### src/rtl/shift_pkg.sv
// shift_pkg: request/core op encodings, execute-unit states and the request-to-core op map.
package shift_pkg;
    localparam logic [1:0] OP_SLL = 2'b00;
    localparam logic [1:0] OP_SRA = 2'b01;
    localparam logic [1:0] OP_SRL = 2'b10;
    localparam logic [1:0] OP_ROR = 2'b11;
    localparam logic [1:0] BS_SLL = 2'b01;
    localparam logic [1:0] BS_SRA = 2'b10;
    localparam logic [1:0] BS_SRL = 2'b11;
    typedef enum logic [1:0] {ST_IDLE, ST_PASS1, ST_PASS2} state_e;
    // ROR starts with a logical right shift, so it shares the SRL core code
    function automatic logic [1:0] bs_map(input logic [1:0] op);
        return op == OP_SLL ? BS_SLL : op == OP_SRA ? BS_SRA : BS_SRL;
    endfunction
endpackage

### src/rtl/shift_exec_unit_barrel.sv
// BarrelShift: combinational 16-bit shifter core; code 00 passes the value through.
module BarrelShift
    import shift_pkg::*;
(
    input  logic [15:0] i_value,
    input  logic [3:0]  i_count,
    input  logic [1:0]  i_op,
    output logic [15:0] o_result
);
    logic signed [15:0] sra;
    always_comb begin
        sra      = $signed(i_value) >>> i_count;
        o_result = i_op == BS_SLL ? i_value << i_count :
                   i_op == BS_SRA ? sra :
                   i_op == BS_SRL ? i_value >> i_count : i_value;
    end
endmodule

### src/rtl/shift_exec_unit.sv
// shift_exec_unit: registered execute stage sequencing shift/rotate requests through one BarrelShift.
module shift_exec_unit
    import shift_pkg::*;
#(
    parameter int TAG_W = 3
) (
    input  logic             i_clk,
    input  logic             i_rstn,
    input  logic             i_flush,
    input  logic             i_reqValid,
    output logic             o_reqReady,
    input  logic [15:0]      i_reqValue,
    input  logic [3:0]       i_reqCount,
    input  logic [1:0]       i_reqOp,
    input  logic [TAG_W-1:0] i_reqTag,
    output logic             o_rspValid,
    input  logic             i_rspReady,
    output logic [15:0]      o_rspResult,
    output logic [TAG_W-1:0] o_rspTag,
    output logic             o_rspZero
);
    state_e state_q, state_d;
    logic [15:0] val_q, val_d, part_q, part_d, res_q, res_d;
    logic [3:0] cnt_q, cnt_d;
    logic [1:0] op_q, op_d;
    logic [TAG_W-1:0] tag_q, tag_d, rtag_q, rtag_d;
    logic vld_q, vld_d, zero_q, zero_d;
    logic [15:0] core_out, final_res;
    logic [3:0] core_cnt;
    logic [1:0] core_op;
    logic accept, load, ror_first;

    BarrelShift u_core (
        .i_value (val_q),
        .i_count (core_cnt),
        .i_op    (core_op),
        .o_result(core_out)
    );

    always_comb begin
        accept    = state_q == ST_IDLE && i_reqValid && !i_flush;
        ror_first = state_q == ST_PASS1 && op_q == OP_ROR;
        // second rotate pass shifts left by the 4-bit two's complement of n
        core_op   = state_q == ST_PASS2 ? BS_SLL : bs_map(op_q);
        core_cnt  = state_q == ST_PASS2 ? 4'd0 - cnt_q : cnt_q;
        final_res = state_q == ST_PASS2 ? part_q | core_out : core_out;
        load      = !i_flush && (!vld_q || i_rspReady) &&
                    ((state_q == ST_PASS1 && op_q != OP_ROR) || state_q == ST_PASS2);
        state_d   = i_flush ? ST_IDLE : accept ? ST_PASS1 : load ? ST_IDLE :
                    ror_first ? ST_PASS2 : state_q;
        val_d     = accept ? i_reqValue : val_q;
        cnt_d     = accept ? i_reqCount : cnt_q;
        op_d      = accept ? i_reqOp : op_q;
        tag_d     = accept ? i_reqTag : tag_q;
        part_d    = ror_first ? core_out : part_q;
        vld_d     = i_flush ? 1'b0 : load ? 1'b1 : i_rspReady ? 1'b0 : vld_q;
        res_d     = load ? final_res : res_q;
        rtag_d    = load ? tag_q : rtag_q;
        zero_d    = load ? final_res == 16'd0 : zero_q;
    end

    always_ff @(posedge i_clk or negedge i_rstn) begin
        if (!i_rstn) begin
            state_q <= ST_IDLE;
            val_q   <= '0;
            cnt_q   <= '0;
            op_q    <= '0;
            tag_q   <= '0;
            part_q  <= '0;
            vld_q   <= 1'b0;
            res_q   <= '0;
            rtag_q  <= '0;
            zero_q  <= 1'b0;
        end else begin
            state_q <= state_d;
            val_q   <= val_d;
            cnt_q   <= cnt_d;
            op_q    <= op_d;
            tag_q   <= tag_d;
            part_q  <= part_d;
            vld_q   <= vld_d;
            res_q   <= res_d;
            rtag_q  <= rtag_d;
            zero_q  <= zero_d;
        end
    end

    assign o_reqReady  = state_q == ST_IDLE;
    assign o_rspValid  = vld_q;
    assign o_rspResult = res_q;
    assign o_rspTag    = rtag_q;
    assign o_rspZero   = zero_q;
endmodule

### config.mk
export PLATFORM = asap7
export DESIGN_NAME = shift_exec_unit
export DESIGN_NICKNAME = d
export VERILOG_FILES = /design/src/rtl/shift_pkg.sv /design/src/rtl/shift_exec_unit_barrel.sv /design/src/rtl/shift_exec_unit.sv
export SDC_FILE = /design/constraint.sdc
export NUM_CORES = 1
export LEC_CHECK = 0
export BUFFER_PORTS_ARGS = -buffer_cell BUFx2_ASAP7_75t_R
export CAP_MARGIN = 10
export CORE_ASPECT_RATIO = 0.7
export CORE_MARGIN = 0.5
export CORE_UTILIZATION = 25
export CORNER = BC
export CTS_BUF_LIST = BUFx8_ASAP7_75t_R
export CTS_CLUSTER_SIZE = 14
export DETAILED_ROUTE_END_ITERATION = 6
export PLACE_DENSITY = 0.5
export SYNTH_ARGS = -nofsm -noshare
export SYNTH_HDL_FRONTEND = slang
export SYNTH_HIERARCHICAL = 1
export SYNTH_MINIMUM_KEEP_SIZE = 0
export SYNTH_SLANG_ARGS = --single-unit
### constraint.sdc
# times in ps, capacitances in fF
create_clock -name i_clk -period 990 [get_ports i_clk]
set_input_delay 148.5 -clock i_clk [delete_from_list [all_inputs] [get_ports i_clk]]
set_output_delay 148.5 -clock i_clk [all_outputs]
set_load 5 [all_outputs]
### asap7_excerpts/config.mk
# From asap7/config.mk (excerpt)
# A value set with ?= is a default, which the design's own settings replace.
export DONT_USE_CELLS          = *x1p*_ASAP7* *xp*_ASAP7*
export DONT_USE_CELLS          += SDF* ICG*
export IO_PLACER_H             ?= M4
export IO_PLACER_V             ?= M5
export MIN_ROUTING_LAYER       ?= M2
export MIN_CLK_ROUTING_LAYER   ?= M4
export MAX_ROUTING_LAYER       ?= M7
### asap7_excerpts/tech.lef
# From asap7/lef/asap7_tech_1x_201209.lef (excerpt)
LAYER M2
  TYPE ROUTING ;
  DIRECTION HORIZONTAL ;
  WIDTH 0.018 ;
  PITCH 0.045 0.036 ;
END M2
LAYER M3
  TYPE ROUTING ;
  DIRECTION VERTICAL ;
  PITCH 0.036 ;
  WIDTH 0.018 ;
END M3
LAYER M4
  TYPE ROUTING ;
  DIRECTION HORIZONTAL ;
  PITCH 0.048 ;
  WIDTH 0.024 ;
END M4
LAYER M5
  TYPE ROUTING ;
  DIRECTION VERTICAL ;
  PITCH 0.048 ;
  WIDTH 0.024 ;
END M5
LAYER M6
  TYPE ROUTING ;
  DIRECTION HORIZONTAL ;
  PITCH 0.064 ;
  WIDTH 0.032 ;
END M6
LAYER M7
  TYPE ROUTING ;
  DIRECTION VERTICAL ;
  PITCH 0.064 ;
  WIDTH 0.032 ;
  TYPE ROUTING ;
  DIRECTION VERTICAL ;
END M7
# From asap7/lef/asap7sc7p5t_28_R_1x_220121a.lef (excerpt)
SITE asap7sc7p5t
  CLASS CORE ;
  SIZE 0.054 BY 0.270 ;
END asap7sc7p5t
### asap7_excerpts/setRC.tcl
# From asap7/setRC.tcl (excerpt)
# Resistance in kohm and capacitance in fF, per um of wire. Final timing uses extracted values instead.
set_layer_rc -layer M2 -resistance 4.62311E-02 -capacitance 1.84542E-01
set_layer_rc -layer M3 -resistance 3.63251E-02 -capacitance 1.53955E-01
set_layer_rc -layer M4 -resistance 2.03083E-02 -capacitance 1.89434E-01
set_layer_rc -layer M5 -resistance 1.93005E-02 -capacitance 1.71593E-01
set_layer_rc -layer M6 -resistance 1.18619E-02 -capacitance 1.76146E-01
set_layer_rc -layer M7 -resistance 1.25311E-02 -capacitance 1.47030E-01
set_wire_rc -signal -resistance 3.23151E-02 -capacitance 1.73323E-01
set_wire_rc -clock -resistance 5.13971E-02 -capacitance 1.44549E-01
### asap7_excerpts/cells.lib
/* Parts of the Liberty data used for synthesis and timing (excerpt, values as in the source).
   Cells: for some kinds of gate, the type with the most instances after synthesis of run 1. Some
   cells of the worst setup path after layout of run 1 are included. Some of that path's arcs have
   their delay table, with only the index points near the path's slews and loads. Of an arc's
   conditions, only those that set its delay on the path are kept. All files have the units and
   conditions of the first. Everything else is left out. */
/* asap7/lib/NLDM/asap7sc7p5t_AO_RVT_FF_nldm_211120.lib.gz */
library (asap7sc7p5t_AO_RVT_FF_nldm_211120) {
  delay_model : table_lookup;
  capacitive_load_unit (1,ff);
  leakage_power_unit : "1pW";
  time_unit : "1ps";
  voltage_unit : "1V";
  input_threshold_pct_fall : 50;
  input_threshold_pct_rise : 50;
  nom_temperature : 0;
  nom_voltage : 0.77;
  output_threshold_pct_fall : 50;
  output_threshold_pct_rise : 50;
  slew_lower_threshold_pct_fall : 10;
  slew_lower_threshold_pct_rise : 10;
  slew_upper_threshold_pct_fall : 90;
  slew_upper_threshold_pct_rise : 90;
  operating_conditions (PVT_0P77V_0C) {
    process : 1;
    temperature : 0;
    voltage : 0.77;
  }
  lu_table_template (delay_template_7x7_x1) {
    variable_1 : input_net_transition;
    variable_2 : total_output_net_capacitance;
  }
  cell (AO21x1_ASAP7_75t_R) {
    area : 0.08748;
    leakage_power () {
      value : 82.0151;
    }
    pin (Y) {
      direction : output;
      function : "(A1 * A2) + (B)";
      max_capacitance : 46.08;
    }
    pin (A1) {
      direction : input;
      capacitance : 0.620008;
    }
    pin (A2) {
      direction : input;
      capacitance : 0.634173;
    }
    pin (B) {
      direction : input;
      capacitance : 0.634463;
    }
  }
  cell (AOI211x1_ASAP7_75t_R) {
    area : 0.17496;
    pin (Y) {
      direction : output;
      function : "(!A1 * !B * !C) + (!A2 * !B * !C)";
      max_capacitance : 46.08;
      timing () {
        related_pin : "B";
        timing_sense : negative_unate;
        timing_type : combinational;
        when : "(!A1 * A2 * !C)";
        cell_rise (delay_template_7x7_x1) {
          index_1 ("5, 10, 20");
          index_2 ("0.72, 1.44, 2.88");
          values ( \
            "9.34377, 12.1395, 17.6404", \
            "10.4852, 13.2972, 18.8207", \
            "12.3582, 15.5187, 21.1629" \
          );
        }
      }
    }
    pin (A1) {
      direction : input;
      capacitance : 0.91577;
    }
    pin (A2) {
      direction : input;
      capacitance : 0.997;
    }
    pin (B) {
      direction : input;
      capacitance : 0.975073;
    }
    pin (C) {
      direction : input;
      capacitance : 1.05968;
    }
  }
}
/* asap7/lib/NLDM/asap7sc7p5t_INVBUF_RVT_FF_nldm_220122.lib.gz */
library (asap7sc7p5t_INVBUF_RVT_FF_nldm_211120) {
  lu_table_template (delay_template_7x7_x1) {
    variable_1 : input_net_transition;
    variable_2 : total_output_net_capacitance;
  }
  cell (INVx1_ASAP7_75t_R) {
    area : 0.04374;
    leakage_power () {
      value : 32.6162;
    }
    pin (Y) {
      direction : output;
      function : "!A";
      max_capacitance : 46.08;
      timing () {
        related_pin : "A";
        timing_sense : negative_unate;
        timing_type : combinational;
        cell_fall (delay_template_7x7_x1) {
          index_1 ("80, 160");
          index_2 ("11.52, 23.04");
          values ( \
            "53.035, 80.1167", \
            "69.4384, 104.651" \
          );
        }
      }
    }
    pin (A) {
      direction : input;
      capacitance : 0.683716;
    }
  }
}
/* asap7/lib/NLDM/asap7sc7p5t_OA_RVT_FF_nldm_211120.lib.gz */
library (asap7sc7p5t_OA_RVT_FF_nldm_211120) {
  cell (OA211x2_ASAP7_75t_R) {
    area : 0.11664;
    leakage_power () {
      value : 109.87;
    }
    pin (Y) {
      direction : output;
      function : "(A1 * B * C) + (A2 * B * C)";
      max_capacitance : 92.16;
    }
    pin (A1) {
      direction : input;
      capacitance : 0.541166;
    }
    pin (A2) {
      direction : input;
      capacitance : 0.570419;
    }
    pin (B) {
      direction : input;
      capacitance : 0.437017;
    }
    pin (C) {
      direction : input;
      capacitance : 0.447261;
    }
  }
}
/* asap7/lib/NLDM/asap7sc7p5t_SIMPLE_RVT_FF_nldm_211120.lib.gz */
library (asap7sc7p5t_SIMPLE_RVT_FF_nldm_250407) {
  lu_table_template (delay_template_7x7) {
    variable_1 : input_net_transition;
    variable_2 : total_output_net_capacitance;
  }
  cell (AND2x2_ASAP7_75t_R) {
    area : 0.08748;
    pin (Y) {
      direction : output;
      function : "(A * B)";
      max_capacitance : 92.16;
      timing () {
        related_pin : "A";
        timing_sense : positive_unate;
        timing_type : combinational;
        cell_fall (delay_template_7x7) {
          index_1 ("80, 160");
          index_2 ("1.44, 2.88");
          values ( \
            "32.54, 35.0937", \
            "43.3031, 46.1448" \
          );
        }
      }
    }
    pin (A) {
      direction : input;
      capacitance : 0.565527;
    }
    pin (B) {
      direction : input;
      capacitance : 0.577011;
    }
  }
  cell (NAND2x1_ASAP7_75t_R) {
    area : 0.08748;
    cell_leakage_power : 73.0228;
    leakage_power () {
      value : 73.0228;
    }
    pin (Y) {
      direction : output;
      function : "(!A) + (!B)";
      max_capacitance : 46.08;
      timing () {
        related_pin : "A";
        timing_sense : negative_unate;
        timing_type : combinational;
        cell_rise (delay_template_7x7) {
          index_1 ("20, 40");
          index_2 ("2.88, 5.76, 11.52");
          values ( \
            "18.764, 26.4519, 41.6977", \
            "24.8797, 33.49, 48.736" \
          );
        }
      }
    }
    pin (A) {
      direction : input;
      capacitance : 1.07898;
    }
    pin (B) {
      direction : input;
      capacitance : 1.08055;
    }
  }
  cell (OR5x1_ASAP7_75t_R) {
    area : 0.11664;
    pin (Y) {
      direction : output;
      function : "(A) + (B) + (C) + (D) + (E)";
      max_capacitance : 46.08;
      timing () {
        related_pin : "E";
        timing_sense : positive_unate;
        timing_type : combinational;
        cell_fall (delay_template_7x7) {
          index_1 ("5, 10");
          index_2 ("0.72, 1.44, 2.88");
          values ( \
            "31.5083, 34.6834, 39.835", \
            "32.3439, 35.5111, 40.6736" \
          );
        }
      }
    }
    pin (A) {
      direction : input;
      capacitance : 0.56734;
    }
    pin (B) {
      direction : input;
      capacitance : 0.522478;
    }
    pin (C) {
      direction : input;
      capacitance : 0.520474;
    }
    pin (D) {
      direction : input;
      capacitance : 0.52088;
    }
    pin (E) {
      direction : input;
      capacitance : 0.561649;
    }
  }
  cell (XOR2x2_ASAP7_75t_R) {
    area : 0.16038;
    pin (Y) {
      direction : output;
      function : "(A * !B) + (!A * B)";
      max_capacitance : 92.16;
      timing () {
        related_pin : "B";
        timing_sense : non_unate;
        timing_type : combinational;
        cell_rise (delay_template_7x7) {
          index_1 ("5, 10, 20");
          index_2 ("11.52, 23.04, 46.08, 92.16");
          values ( \
            "38.8895, 54.2573, 84.6917, 145.422", \
            "40.5247, 55.8974, 86.3347, 147.082", \
            "43.4804, 58.8523, 89.293, 150.045" \
          );
        }
      }
    }
    pin (A) {
      direction : input;
      capacitance : 0.995826;
    }
    pin (B) {
      direction : input;
      capacitance : 1.08174;
    }
  }
}
/* asap7/lib/NLDM/asap7sc7p5t_SEQ_RVT_FF_nldm_220123.lib */
library (asap7sc7p5t_SEQ_RVT_FF_nldm_220123) {
  lu_table_template (delay_template_7x7) {
    variable_1 : input_net_transition;
    variable_2 : total_output_net_capacitance;
  }
  cell (DFFASRHQNx1_ASAP7_75t_R) {
    area : 0.37908;
    leakage_power () {
      value : 190.671;
    }
    pin (QN) {
      direction : output;
      function : "IQN";
      max_capacitance : 46.08;
      timing () {
        related_pin : "CLK";
        timing_sense : non_unate;
        timing_type : rising_edge;
        cell_rise (delay_template_7x7) {
          index_1 ("10, 20");
          index_2 ("23.04, 46.08");
          values ( \
            "104.727, 165.441", \
            "107.432, 168.159" \
          );
        }
      }
    }
    pin (CLK) {
      direction : input;
      capacitance : 0.503152;
    }
    pin (D) {
      direction : input;
      capacitance : 0.623429;
    }
    pin (RESETN) {
      direction : input;
      capacitance : 0.802909;
    }
    pin (SETN) {
      direction : input;
      capacitance : 1.16446;
    }
    ff (IQN,IQNN) {
      clear : "!SETN";
      clocked_on : "CLK";
      next_state : "!D";
      preset : "!RESETN";
    }
  }
}
== Word-level counts from Yosys, hierarchy flattened ==
Index checks and enable logic that the tools add are counted.

* Reduce and logical (&&, ||, !) cells: 15
* Multiplexer cells: 15
* Bitwise logic cells: 1
* Eq/ne operators: 8
* $add $sub $neg: 1
* Shift operators: 3

{| class="wikitable"
|+ Operators by type and width
! kind !! number
|-
| 2-to-1 mux 16 bit || 4
|-
| logical NOT 16 bit || 1
|-
| bitwise OR 16 bit || 1
|-
| << shifter 16 x 4 -> 16 bit || 1
|-
| >> shifter 16 x 4 -> 16 bit || 1
|-
| >>> shifter 16 x 4 -> 16 bit || 1
|-
| 2-to-1 mux 2 bit || 6
|-
| equality test 2 bit (second input constant) || 4
|-
| equality test 2 x 1 -> 1 bit (second input constant) || 3
|-
| logical AND 1 bit || 6
|-
| logical NOT 2 bit || 2
|-
| 2-to-1 mux 1 bit || 4
|-
| 2-to-1 mux 4 bit || 1
|-
| nonzero test 4 bit || 1
|-
| subtractor 1 x 4 -> 4 bit (first input constant) || 1
|-
| nonzero test 3 bit || 1
|-
| logical NOT 1 bit || 2
|-
| logical OR 1 bit || 2
|-
| inequality test 2 bit (second input constant) || 1
|}

* Bits in registers: 64
* Input port bits: 30
* Output and inout port bits: 22
* Logic and storage cells: 53

== Depth between registers and ports, before layout ==
Gate-level depths: netlist of run 1.

* Depth after elaboration: 11
* Depth in mapped cells: 15
* Gate-level depth less buffers: 13

== Cells and area by module ==
Netlist of run 1, hierarchy kept.

{| class="wikitable"
|+ By module, submodules not included
! module !! cells each !! sequential area each (µm²) !! instances !! area each (µm²)
|-
| shift_exec_unit || 322 || 24.261 || 1 || 49.105
|-
| BarrelShift || 285 || 0.000 || 1 || 30.181
|}

== Worst setup path after synthesis of run 1 ==
Ideal clock, no wire load.

* Path kind: flip-flop to flip-flop
* Start: reg state_q[1]
* End: reg zero_q (netlist: o_rspZero)
* Setup slack: 643.9 ps
* Data arrival time: 331.1 ps
* Clock period less this slack: 346.1 ps
* Path buffers: 3
* Setup time: 15.0 ps
* Required time: 975.0 ps
* Cell stages (with the launch flop): 14
* Cells stage by stage: DFFASRHQNx1 -> BUFx4f -> BUFx4f -> OR3x1 -> XOR2x2 -> BUFx2 -> AND2x2 -> AND3x1 -> AO221x1 -> AO221x1 -> OR4x1 -> OR5x1 -> AOI211x1 -> AO32x1

* Word-level cells in the longest chain between the ends: 9
* Elaborated cells between the ends (all ways): 19
* Classes of those cells: 5 x eq/ne; 3 x shift; 6 x mux; 1 x bitwise; 4 x reduce/logical

{| class="wikitable"
|+ RTL lines
! item !! line !! RTL
|-
| start, declared || shift_exec_unit.sv:22 || <nowiki>state_e state_q, state_d;</nowiki>
|-
| start signal, assigned || shift_exec_unit.sv:75 || <nowiki>state_q <= state_d;</nowiki>
|-
| equality test 2 bit (*) || shift_exec_unit.sv:45 || <nowiki>core_cnt = state_q == ST_PASS2 ? 4'd0 - cnt_q : cnt_q;</nowiki>
|-
| 2-to-1 mux 4 bit (*) || shift_exec_unit.sv:45 ||
|-
| net core_cnt[3] || shift_exec_unit.sv:29 || <nowiki>logic [3:0] core_cnt;</nowiki>
|-
| >> shifter 16 x 4 -> 16 bit || shift_exec_unit_barrel.sv:15 || <nowiki>i_op == BS_SRL ? i_value >> i_count : i_value;</nowiki>
|-
| 2-to-1 mux 16 bit || shift_exec_unit_barrel.sv:15 ||
|-
| 2-to-1 mux 16 bit || shift_exec_unit_barrel.sv:14 || <nowiki>i_op == BS_SRA ? sra :</nowiki>
|-
| 2-to-1 mux 16 bit (*) || shift_exec_unit_barrel.sv:13 || <nowiki>o_result = i_op == BS_SLL ? i_value << i_count :</nowiki>
|-
| net core_out[12] || shift_exec_unit.sv:28 || <nowiki>logic [15:0] core_out, final_res;</nowiki>
|-
| bitwise OR 16 bit || shift_exec_unit.sv:46 || <nowiki>final_res = state_q == ST_PASS2 ? part_q | core_out : core_out;</nowiki>
|-
| 2-to-1 mux 16 bit (*) || shift_exec_unit.sv:46 ||
|-
| logical NOT 16 bit (*) || shift_exec_unit.sv:59 || <nowiki>zero_d = load ? final_res == 16'd0 : zero_q;</nowiki>
|-
| end signal, assigned || shift_exec_unit.sv:84 || <nowiki>zero_q <= zero_d;</nowiki>
|-
| end, declared || shift_exec_unit.sv:27 || <nowiki>logic vld_q, vld_d, zero_q, zero_d;</nowiki>
|}

The timed path passes the listed nets; every way through them passes the cells marked *.
A chain may end at the register's enable or synchronous reset.

== Final worst setup path of run 1 ==
Ends and elaborated chain as after synthesis.

== Cells and area after synthesis of run 1, for the excerpt's cell types ==
{| class="wikitable"
|+ Instances and area
! library cell !! number !! area (µm²)
|-
| INVx1 || 69 || 3.018
|-
| DFFASRHQNx1 || 64 || 24.261
|-
| OA211x2 || 63 || 7.348
|-
| AO21x1 || 53 || 4.636
|-
| NAND2x1 || 36 || 3.149
|-
| AND2x2 || 19 || 1.662
|-
| AOI211x1 || 16 || 2.799
|-
| OR5x1 || 3 || 0.350
|-
| XOR2x2 || 2 || 0.321
|-
| other types (33) || 282 || 31.741
|-
| total || 607 || 79.286
|}

== Cell delays on the worst setup path of the routed design of run 1 ==
Extracted parasitics: loads include the wires, and delays are computed at the effective capacitance, not at the whole load.

* Path kind: flip-flop to flip-flop
* Launch clock arrival: 41.1 ps

{| class="wikitable"
|+ Arcs
! library cell !! timing arc !! transitions !! wire delay to the input (ps) !! input transition (ps) !! fanout !! output load (fF) !! arc delay (ps)
|-
| DFFASRHQNx1 || CLK to QN || rise to rise || 0.0 || 11.3 || 22 || 23.73 || 102.4
|-
| INVx2 || A to Y || rise to fall || 1.2 || 157.7 || 6 || 4.57 || 25.5
|-
| NAND2x1 || A to Y || fall to rise || 0.1 || 39.2 || 4 || 3.33 || 25.8
|-
| AO21x1 || B to Y || rise to rise || 0.2 || 31.3 || 1 || 1.20 || 17.0
|-
| XOR2x2 || B to Y || rise to rise || 0.1 || 11.0 || 42 || 42.52 || 76.3
|-
| INVx1 || A to Y || rise to fall || 9.0 || 143.8 || 13 || 12.70 || 68.1
|-
| AND2x2 || A to Y || fall to fall || 3.4 || 96.3 || 4 || 2.70 || 37.0
|-
| AO221x1 || B1 to Y || fall to fall || 0.2 || 13.0 || 2 || 1.32 || 23.1
|-
| AO221x1 || B2 to Y || fall to fall || 0.1 || 12.9 || 1 || 0.67 || 21.5
|-
| AO221x1 || A2 to Y || fall to fall || 0.1 || 9.4 || 3 || 2.39 || 27.3
|-
| OR4x1 || C to Y || fall to fall || 0.2 || 18.0 || 1 || 0.63 || 26.9
|-
| OR5x1 || E to Y || fall to fall || 0.0 || 9.2 || 1 || 1.35 || 34.9
|-
| AOI211x1 || B to Y || fall to rise || 0.2 || 14.9 || 1 || 0.63 || 11.0
|-
| AO32x1 || A2 to Y || rise to rise || 0.1 || 17.8 || 1 || 0.75 || 19.5
|}

* Data arrival time: 572.3 ps
* Required time: 1016.3 ps
* Setup slack: 444.1 ps

==> summary.md, run 1 <==
| Metric | Value |
|---|---|
| CTS tree | done |
| Area growth from synthesis to final layout | 8.864% |
| Max-cap violation count | 0 |
| Antenna violation net count after detailed routing | 0 |
| Unique masters post-synth | 42 |
| Initial Util | 0.2516 |
| Max VDD drop | 1.785 mV |
| Netlist area before placement | 79.29 sq um |
| RSZ-0062 raised after global routing | no |
| Kind of path behind the tightest hold check | flop to flop |
| Post-layout instance count excluding filler cells | 795 |
| Cell type contributing the most total cell area after synthesis | DFFASRHQNx1_ASAP7_75t_R |
| Final critical-path share of the clock period | 0.5515 |
| DRT Pass-1 Iters | 4 |
| Power per standard cell area | 7691 mW/mm^2 |
| Most frequent cells in the layout | INVx1_ASAP7_75t_R, DFFASRHQNx1_ASAP7_75t_R, TIEHIx1_ASAP7_75t_R, OA211x2_ASAP7_75t_R, AO21x1_ASAP7_75t_R |
| Placed Cells | 779 |
| Filler cells | 1,452 |
| Final number of max-transition violations | 0 |
| Root buffer cell | BUFx8_ASAP7_75t_R |
| Sinks on Clock Net | 64 |
| Total Die Area | 354.3 sq um |
| Number of warnings reported in the yosys synthesis log | 33 |
| Post-CTS sizing | 0 |
| Overall Global Routing Usage | 0.06730 |
| Number of global-route vias before repair | 5,297 |
| Hold buffer count at cts | 0 |
| Min cycle time layout | 545.9 ps |
| Share of cells above drive strength 1 | 0.3547 |
| Area share of the largest cell type after synthesis | 0.3060 |
| Count of buffers added by post-CTS timing repair for setup | 0 |
| Least-Margin Pin Slew | 218.0 ps |
| Synthesized instance count | 607 |
| Critical path arrival | 572 ps |
| Number of buffers created by CTS | 9 |
| Launching element type of the critical path | flop |
| Accumulated negative setup slack | 0 ps |
| Net count of the finished layout | 710 |
| Routed wire per std cell | 2.454 microns |
| Detailed-routed wire length on M3 | 784 microns |
| Die Y-Extent | 15.90 microns |
| Wire length of the first global-routing pass | 2985 microns |
| H-tree Lvls | 3 |
| Maximum clock rate | 1832 MHz |
| Detailed-route vias per instance | 7.850 |
| Total of flip-flops plus latches after synthesis | 64 |
| Die X | 22.29 microns |
| Required @ worst endpoint | 1016 ps |
| Count of port buffers added during placement | 51 |
| Status | finished, final reports clean |
| Max transition margin | 0.3187 |
| Max Root-Sink Buffers | 2 |
| WS Path Type | flop to flop |
| Crit path max fanout | 42 |
| Final hold slack | 39.34 ps |
| M2 Routed Length | 899 microns |
| Final estimated routing congestion in global placement | 0.5955 |
| Maximum number of pins on one net before global-route repair | 53 |
| Vias | 6,241 |
| Core area | 315.1 sq um |
| Post-Synthesis Mean Instance Area | 0.1306 sq um |
| Clock slew at reported path FFs | 11 ps |
| Sequential fraction of the synthesis area | 0.3060 |
| Routed wire length on M4 | 237 microns |
| Final wirelength | 1951 microns |
| Total leakage power | 41.64 nW |
| Leading post-synthesis cells by cell area | DFFASRHQNx1_ASAP7_75t_R, OA211x2_ASAP7_75t_R, AO21x1_ASAP7_75t_R |
| Crit path capture type | flop |
| Clk Latency, worst-skew pair | 43 ps |
| Top Ports | 52 |
| Diodes inserted | 0 |
| Residual overflow from global routing | 0 |
| Placed wire-length estimate | 1444 microns |
| Leading cell type in the layout, fill and taps excluded | INVx1_ASAP7_75t_R |
| Final setup skew | 3.666 ps |
| # DRC | 0 |
| Violation count after the first detailed-routing iteration | 263 |
| Final hold violation count | 0 |
| Final number of setup-violating endpoints | 0 |
| Row count | 55 |
[cell families after synthesis]
family,share of synthesized area
simple gates,0.1716
xor+xnor,0.006068
compound gates,0.4117
buf+inv,0.1041
flops,0.3060
other cells,0.0005517
[Yosys cell counts]
master and number:
AO221x1_ASAP7_75t_R 11, OR5x1_ASAP7_75t_R 3, OR3x1_ASAP7_75t_R 16, OAI21x1_ASAP7_75t_R 16
BUFx3_ASAP7_75t_R 7, OA31x2_ASAP7_75t_R 18, AOI21x1_ASAP7_75t_R 24, BUFx4f_ASAP7_75t_R 5
AO21x2_ASAP7_75t_R 1, AO211x2_ASAP7_75t_R 4, AOI211x1_ASAP7_75t_R 16, DFFASRHQNx1_ASAP7_75t_R 64
OA21x2_ASAP7_75t_R 37, AND4x1_ASAP7_75t_R 5, OA211x2_ASAP7_75t_R 63, INVx1_ASAP7_75t_R 69
INVx3_ASAP7_75t_R 1, AO32x1_ASAP7_75t_R 4, AND2x4_ASAP7_75t_R 1, AO222x2_ASAP7_75t_R 2
AO31x2_ASAP7_75t_R 1, OA221x2_ASAP7_75t_R 1, AND3x1_ASAP7_75t_R 16, NOR3x1_ASAP7_75t_R 2
BUFx2_ASAP7_75t_R 32, TIEHIx1_ASAP7_75t_R 1, OA33x2_ASAP7_75t_R 2, INVx2_ASAP7_75t_R 3
NOR2x1_ASAP7_75t_R 33, AO22x1_ASAP7_75t_R 3, AND2x2_ASAP7_75t_R 19, AO21x1_ASAP7_75t_R 53
OR3x2_ASAP7_75t_R 1, BUFx6f_ASAP7_75t_R 10, OR4x1_ASAP7_75t_R 6, OR2x2_ASAP7_75t_R 11
AND3x2_ASAP7_75t_R 1, NAND2x1_ASAP7_75t_R 36, XOR2x2_ASAP7_75t_R 2, OA22x2_ASAP7_75t_R 5
OAI22x1_ASAP7_75t_R 1, XNOR2x2_ASAP7_75t_R 1
[critical path: stages (launching register included)]
cell                     delay [ps]
DFFASRHQNx1_ASAP7_75t_R         102
INVx2_ASAP7_75t_R                26
NAND2x1_ASAP7_75t_R              26
AO21x1_ASAP7_75t_R               17
XOR2x2_ASAP7_75t_R               76
INVx1_ASAP7_75t_R                68
AND2x2_ASAP7_75t_R               37
AO221x1_ASAP7_75t_R              23
AO221x1_ASAP7_75t_R              21
AO221x1_ASAP7_75t_R              27
OR4x1_ASAP7_75t_R                27
OR5x1_ASAP7_75t_R                35
AOI211x1_ASAP7_75t_R             11
AO32x1_ASAP7_75t_R               19
[power breakdown]
group / internal, W / switching (W) / total, W / leakage, nW
clock: 0.0000479 / 0.0000396 / 0.0000874 / 1.78
combinational: 0.000181 / 0.000213 / 0.000395 / 32.3
sequential: 0.000145 / 0.0000370 / 0.000182 / 7.53
total: 0.000374 / 0.000290 / 0.000664 / 41.6
[final timing paths]
kind                                start  depth (start not counted)             end  slack [ps]
max                            state_q[1]                         13       o_rspZero         444
min                        o_rspResult[4]                          1  o_rspResult[4]          39
max reg2reg                    state_q[1]                         13       o_rspZero         444
min reg2reg                o_rspResult[4]                          1  o_rspResult[4]          39
max in group asynchronous          i_rstn                          2        val_q[5]         786
min in group asynchronous          i_rstn                          1  o_rspResult[1]         110
[cell type report]
type / instances / area, sq um / area share
Multi-Input combinational cell: 415 / 46.73 / 0.5414
Sequential cell: 64 / 24.26 / 0.2811
Timing Repair Buffer: 53 / 3.893 / 0.04510
Inverter: 73 / 3.266 / 0.03784
Tap cell: 110 / 3.208 / 0.03716
Tie cell: 64 / 2.799 / 0.03243
Clock buffer: 10 / 1.750 / 0.02027
Clock inverter: 6 / 0.4082 / 0.004730
[metrics by stage]
stage	util	area, sq um	power [W]	setup slack [ps]
after global routing	0.2739	86.31	0.0006875	428.9
after detailed placement	0.2670	84.16	0.0005758	455.9
after floorplan	-	82.04	0.0005256	643.9
after CTS	0.2739	86.31	0.0006640	451.6
final	0.2739	86.31	0.0006639	444.1
after global placement	0.2670	84.16	0.0005785	464.0
[state kept, by name, indices dropped and copies added (netlist names)]
register / count
tag_q: 3
cnt_q: 4
val_q: 16
op_q: 2
o_rspResult: 16
o_rspValid: 1
o_rspTag: 3
part_q: 16
state_q: 2
o_rspZero: 1
[per-layer routing]
layer / track usage / part of all wire / vias to the layer above
M7: 0 / 0 / -
M6: 0 / 0 / 0
M5: 0.01324 / 0.015 / 0
M4: 0.02712 / 0.12 / 46
M3: 0.1064 / 0.40 / 436
M2: 0.1851 / 0.46 / 3497
M1: - / - / 2262
(Power assumes the default switching activity.)
==> run 2: changes to the inputs <==
--- a/config.mk
+++ b/config.mk
@@ -14,7 +14,7 @@
 export CTS_BUF_LIST = BUFx8_ASAP7_75t_R
 export CTS_CLUSTER_SIZE = 14
 export DETAILED_ROUTE_END_ITERATION = 6
-export PLACE_DENSITY = 0.5
+export PLACE_DENSITY = 0.52
 export SYNTH_ARGS = -nofsm -noshare
 export SYNTH_HDL_FRONTEND = slang
 export SYNTH_HIERARCHICAL = 1
==> constraint.sdc (replaced) <==
# times in ps, capacitances in fF
create_clock -name i_clk -period 450 [get_ports i_clk]
set_input_delay 67.5 -clock i_clk [delete_from_list [all_inputs] [get_ports i_clk]]
set_output_delay 67.5 -clock i_clk [all_outputs]
set_load 5 [all_outputs]
==> run 2 against run 1 <==
Compared with the run above: clock skew up 0.13 ps; final area up 0.79%; setup slack worse by 400 ps; combinational power up 120%; worst hold slack worse by 2.7 ps; clock-buffer cell count down 1; final cell count up 1.0%; flip-flop and latch count unchanged; critical path depth down 1; clock power up 120%; sequential share of layout area down 0.22 points; core utilization up 0.22 points; highest routed layer unchanged.
==> summary.md, run 2 (same netlist as run 1, synthesis figures left out) <==
| Metric | Value |
|---|---|
| Status | finished, final reports clean |
| Total leakage power | 42.26 nW |
| Overall Global Routing Usage | 0.06782 |
| Final hold violation count | 0 |
| Residual overflow from global routing | 0 |
| Min cycle time layout | 410.3 ps |
| Filler cells | 1,482 |
| # DRC | 0 |
| Max transition margin | 0.3318 |
| Hold wc startpoint | i_reqValue[7] |
| Worst Reg2Reg Path Length in Cells | 12 |
| Wire length of the first global-routing pass | 3002 microns |
| Final number of setup-violating endpoints | 0 |
| Net count of the finished layout | 718 |
| Initial Util | 0.2516 |
| Maximum number of pins on one net before global-route repair | 52 |
| Area used by sequential logic in the layout | 24.26 sq um |
| H-tree Lvls | 3 |
| Count of port buffers added during placement | 51 |
| Detailed-routed wire length on M3 | 791 microns |
| Launching element type of the critical path | flop |
| Max VDD drop | 3.350 mV |
| Vias | 6,251 |
| Share of cells above drive strength 1 | 0.3622 |
| CTS tree | done |
| Kind of path behind the tightest hold check | primary input to flop |
| Max-cap violation count | 0 |
| Clock slew at reported path FFs | 12 ps |
| RSZ-0062 raised after global routing | no |
| Detailed-route vias per instance | 7.785 |
| Diodes inserted | 0 |
| Post-CTS sizing | 0 |
| Sinks on Clock Net | 64 |
| Power per standard cell area | 16,820 mW/mm^2 |
| Depth of the worst hold-timing path | 2 |
| Most frequent cells in the layout | INVx1_ASAP7_75t_R, DFFASRHQNx1_ASAP7_75t_R, TIEHIx1_ASAP7_75t_R, OA211x2_ASAP7_75t_R, AO21x1_ASAP7_75t_R |
| Antenna violation net count after detailed routing | 0 |
| DRT Pass-1 Iters | 3 |
| Least-Margin Pin Slew | 213.8 ps |
| Design Area, Final | 87.00 sq um |
| Post-layout instance count excluding filler cells | 803 |
| Die Y-Extent | 15.90 microns |
| WS Path Type | flop to flop |
| Max Root-Sink Buffers | 2 |
| Total Die Area | 354.3 sq um |
| Crit path capture type | flop |
| Routed wire length on M4 | 220 microns |
| Hold buffer count at cts | 0 |
| Top Ports | 52 |
| Violation count after the first detailed-routing iteration | 201 |
| Placed Cells | 787 |
| Worst Hold End | val_q[7] |
| M2 Routed Length | 908 microns |
| Number of global-route vias before repair | 5,264 |
| Final number of max-transition violations | 0 |
| Final wirelength | 1955 microns |
| Area growth from synthesis to final layout | 9.728% |
| Setup slack, reg-to-reg | 40 ps |
| Placed wire-length estimate | 1468 microns |
| Row count | 55 |
| Required @ worst endpoint | 477 ps |
| Multi-input logic area | 46.73 sq um |
| Placed inst area | 84.86 sq um |
| Crit path max fanout | 22 |
| Count of buffers added by post-CTS timing repair for setup | 0 |
| Accumulated negative setup slack | 0 ps |
| Maximum clock rate | 2437 MHz |
| Startpoint of the worst register-to-register path | state_q[0] |
| Leading cell type in the layout, fill and taps excluded | INVx1_ASAP7_75t_R |
| Core area | 315.1 sq um |
| Die X | 22.29 microns |
| Number of buffers created by CTS | 9 |
| Final estimated routing congestion in global placement | 0.6115 |
| Root buffer cell | BUFx8_ASAP7_75t_R |
| Final critical-path share of the clock period | 0.9119 |
| Utilization after layout | 0.2761 |
| Final setup skew | 3.798 ps |
| Total power | 0.001463 W |
| Routed wire per std cell | 2.435 microns |
| Clk Latency, worst-skew pair | 43 ps |
| Destination of the worst register-to-register timing path | o_rspZero |
| Critical path arrival | 438 ps |
[run 2: changes by cell type in the layout (fill, tap and decap cells not counted)]
cell               before  now
INVx4_ASAP7_75t_R       2    0
INVx5_ASAP7_75t_R       0    2
BUFx8_ASAP7_75t_R      10    9
BUFx3_ASAP7_75t_R       2   10
INVx2_ASAP7_75t_R       7    3
INVx3_ASAP7_75t_R       1    6
[run 2: how the worst max path moves through the flow]
stage,cells past startpoint,to,slack [ps],from
5_1_grt,12,o_rspZero,29,state_q[0]
3_5_place_dp,12,o_rspZero,50,state_q[0]
6_report,12,o_rspZero,40,state_q[0]
4_1_cts,12,o_rspZero,45,state_q[0]
2_1_floorplan,13,o_rspZero,104,state_q[1]
3_3_place_gp,12,o_rspZero,56,state_q[0]
[run 2: layout make-up]
type / instances / area share
sequential: 64 / 0.2789
tie: 64 / 0.03218
multi-input combinational: 415 / 0.5371
tap: 110 / 0.03687
clock inverter: 7 / 0.006536
timing repair buffer: 61 / 0.05279
clock buffer: 9 / 0.01810
inverter: 73 / 0.03754
[run 2: per-layer routing]
layer,GRT usage,vias to the layer above,part of all wire
M1,-,2278,-
M2,0.1888,3567,0.46
M3,0.1058,362,0.40
M4,0.02539,44,0.11
M5,0.01465,0,0.017
M6,0,0,0
M7,0,-,0
[run 2: power breakdown]
| group | switching [W] | internal, W |
|---|---|---|
| clock | 0.0000934 | 0.0000991 |
| combinational | 0.000471 | 0.000402 |
| sequential | 0.0000793 | 0.000318 |
| total | 0.000643 | 0.000820 |
[run 2: stage by stage]
stage	hold WS, ps	setup slack, ps
global route	34.29	28.85
finish	36.64	39.67
global placement	39.31	55.83
floorplan	38.04	103.9
CTS	31.82	45.21
detailed placement	39.70	50.28
[run 2: worst max-delay path: stages, from the launching register on]
cell and delay, ps:
DFFASRHQNx1_ASAP7_75t_R 60, AND2x2_ASAP7_75t_R 43, AOI21x1_ASAP7_75t_R 16, NAND2x1_ASAP7_75t_R 34, INVx1_ASAP7_75t_R 46, AND3x1_ASAP7_75t_R 24, AO221x1_ASAP7_75t_R 25, AO221x1_ASAP7_75t_R 22
AO221x1_ASAP7_75t_R 28, OR4x1_ASAP7_75t_R 27, OR5x1_ASAP7_75t_R 35, AOI211x1_ASAP7_75t_R 10, AO32x1_ASAP7_75t_R 19
==> run 3: changes to the inputs <==
--- a/config.mk
+++ b/config.mk
@@ -14,7 +14,7 @@
 export CTS_BUF_LIST = BUFx8_ASAP7_75t_R
 export CTS_CLUSTER_SIZE = 14
 export DETAILED_ROUTE_END_ITERATION = 6
-export PLACE_DENSITY = 0.52
+export PLACE_DENSITY = 0.54
 export SYNTH_ARGS = -nofsm -noshare
 export SYNTH_HDL_FRONTEND = slang
 export SYNTH_HIERARCHICAL = 1
==> run 3 against run 2 <==
Compared with the run above: non-clock buffer count unchanged; die area unchanged; global-route usage about the same; critical path type unchanged; routed wire length about the same; worst hold slack got worse by 2.0 ps; largest power group unchanged; register-to-register slack improved by 5 ps.
==> summary.md, run 3 (same netlist as run 1, synthesis figures left out) <==
| Metric | Value |
|---|---|
| Status | finished, final reports clean |
| Sinks on Clock Net | 64 |
| Die Y-Extent | 15.90 microns |
| Final wirelength | 1956 microns |
| Clk Latency, worst-skew pair | 43 ps |
| H-tree Lvls | 3 |
| Startpoint of the worst register-to-register path | cnt_q[0] |
| Accumulated negative setup slack | 0 ps |
| Max transition margin | 0.3174 |
| Number of global-route vias before repair | 5,300 |
| CP most frequent cell | AOI211x1_ASAP7_75t_R |
| Final estimated routing congestion in global placement | 0.6046 |
| Routed wire per std cell | 2.436 microns |
| CTS tree | done |
| Wire length of the first global-routing pass | 2988 microns |
| Final hold violation count | 0 |
| Power per standard cell area | 16,830 mW/mm^2 |
| Vias | 6,266 |
| Max Root-Sink Buffers | 2 |
| Combinational share of power | 0.597 |
| Violation count after the first detailed-routing iteration | 282 |
| Setup slack, reg-to-reg | 45 ps |
| Total leakage power | 42.32 nW |
| Total Die Area | 354.3 sq um |
| # DRC | 0 |
| Launching instance or port of the critical path | cnt_q[0] |
| Number of buffers created by CTS | 9 |
| Detailed-route vias per instance | 7.803 |
| Overall Global Routing Usage | 0.06786 |
| Crit path cell chain | INVx1 -> AND3x1 -> XNOR2x2 -> INVx3 -> OA211x2 -> AOI21x1 -> AOI211x1 -> OR3x1 -> OR4x1 -> OR5x1 -> AOI211x1 -> AO32x1 |
| Least-Margin Pin Slew | 218.4 ps |
| Antenna violation net count after detailed routing | 0 |
| Kind of path behind the tightest hold check | primary input to asynchronous set/reset pin |
| Max-cap violation count | 0 |
| Share of cells above drive strength 1 | 0.3622 |
| Top Ports | 52 |
| Final number of max-transition violations | 0 |
| Crit path capture type | flop |
| Diodes inserted | 0 |
| Launching element type of the critical path | flop |
| Min cycle time layout | 405.2 ps |
| Root buffer cell | BUFx8_ASAP7_75t_R |
| Die X | 22.29 microns |
| Cell with the largest stage delay on the worst path | DFFASRHQNx1_ASAP7_75t_R |
| Crit path max fanout | 33 |
| Design internal power | 0.0008197 W |
| Required @ worst endpoint | 478 ps |
| Switching part of the total | 0.4405 |
| Share of power burned in the clock network | 0.131 |
| Max VDD drop | 4.125 mV |
| Core area | 315.1 sq um |
| DRT Pass-1 Iters | 4 |
| Total power | 0.001465 W |
| Critical path arrival | 433 ps |
| Residual overflow from global routing | 0 |
| Family with the most delay on the worst path | simple AND/OR/NAND/NOR gates |
| Leading cell type in the layout, fill and taps excluded | INVx1_ASAP7_75t_R |
| Most frequent cells in the layout | INVx1_ASAP7_75t_R, DFFASRHQNx1_ASAP7_75t_R, TIEHIx1_ASAP7_75t_R, OA211x2_ASAP7_75t_R, AO21x1_ASAP7_75t_R |
| Hold buffer count at cts | 0 |
| WS Path Type | flop to flop |
| Row count | 55 |
| Clock slew at reported path FFs | 12 ps |
| Switching power | 0.0006455 W |
| Maximum clock rate | 2468 MHz |
| RSZ-0062 raised after global routing | no |
| Count of port buffers added during placement | 51 |
| Placed wire-length estimate | 1468 microns |
| Net count of the finished layout | 718 |
| Maximum number of pins on one net before global-route repair | 51 |
| Final number of setup-violating endpoints | 0 |
| Buffer and inverter count on the worst path | 2 |
| Final critical-path share of the clock period | 0.9004 |
| Maximum cell stage delay along the critical path | 51 ps |
| Final setup skew | 3.875 ps |
| Area growth from synthesis to final layout | 9.801% |
| Initial Util | 0.2516 |
| Filler cells | 1,441 |
| Post-CTS sizing | 0 |
| Sequential group share of total power | 0.272 |
| Count of buffers added by post-CTS timing repair for setup | 0 |
[run 3: power groups by stage]
stage	combinational (W)	sequential [W]	clock [W]
6_report	0.000875	0.000398	0.000192
5_1_grt	0.000910	0.000404	0.000204
4_1_cts	0.000870	0.000399	0.000196
3_5_place_dp	0.000868	0.000403	0
3_3_place_gp	0.000872	0.000403	0
2_1_floorplan	0.000766	0.000390	0
[run 3: worst reg2reg max path: cells and delay by family, from the launching register on]
kind                   cells  stage delay, ps
AO/OA/AOI/OAI              5             121
flip-flops                 1              51
AND/OR/NAND/NOR            4             117
XOR/XNOR                   1              44
buffers and inverters      2              59
[run 3: worst paths after layout]
kind,cells after the start,end
setup / recovery,12,o_rspZero
hold / removal,1,o_rspTag[0]
hold reg to reg,1,o_rspTag[2]
max in group asynchronous,2,part_q[5]
setup reg to reg,12,o_rspZero
min in group i_clk,2,val_q[11]
[run 3: final cells by class]
cell class,instances,area (sq um),share of cell area
Timing Repair Buffer,61,4.651,0.05342
Tap cell,110,3.208,0.03684
Sequential cell,64,24.26,0.2787
Clock inverter,7,0.5686,0.006532
Clock buffer,9,1.575,0.01809
Tie cell,64,2.799,0.03216
Multi-Input combinational cell,415,46.73,0.5368
Inverter,73,3.266,0.03751
[run 3: per-layer routing]
metal / vias to the layer above / wire, microns / part of all wire / track usage
M7: - / 0 / 0 / 0
M6: 0 / 0 / 0 / 0
M5: 0 / 26 / 0.013 / 0.01219
M4: 42 / 221 / 0.11 / 0.02365
M3: 445 / 789 / 0.40 / 0.1055
M2: 3501 / 918 / 0.47 / 0.1932
M1: 2278 / - / - / -
[run 3: per-stage QoR]
stage	cells	util	cell area, sq um	setup slack [ps]	hold WS [ps]
after detailed placement	787	0.2694	84.91	53.53	39.50
after global routing	803	0.2762	87.06	33.38	33.88
after global placement	787	0.2694	84.91	57.37	39.26
final	803	0.2762	87.06	44.82	34.69
after floorplan	670	-	82.04	103.9	38.04
after CTS	803	0.2762	87.06	51.70	33.50
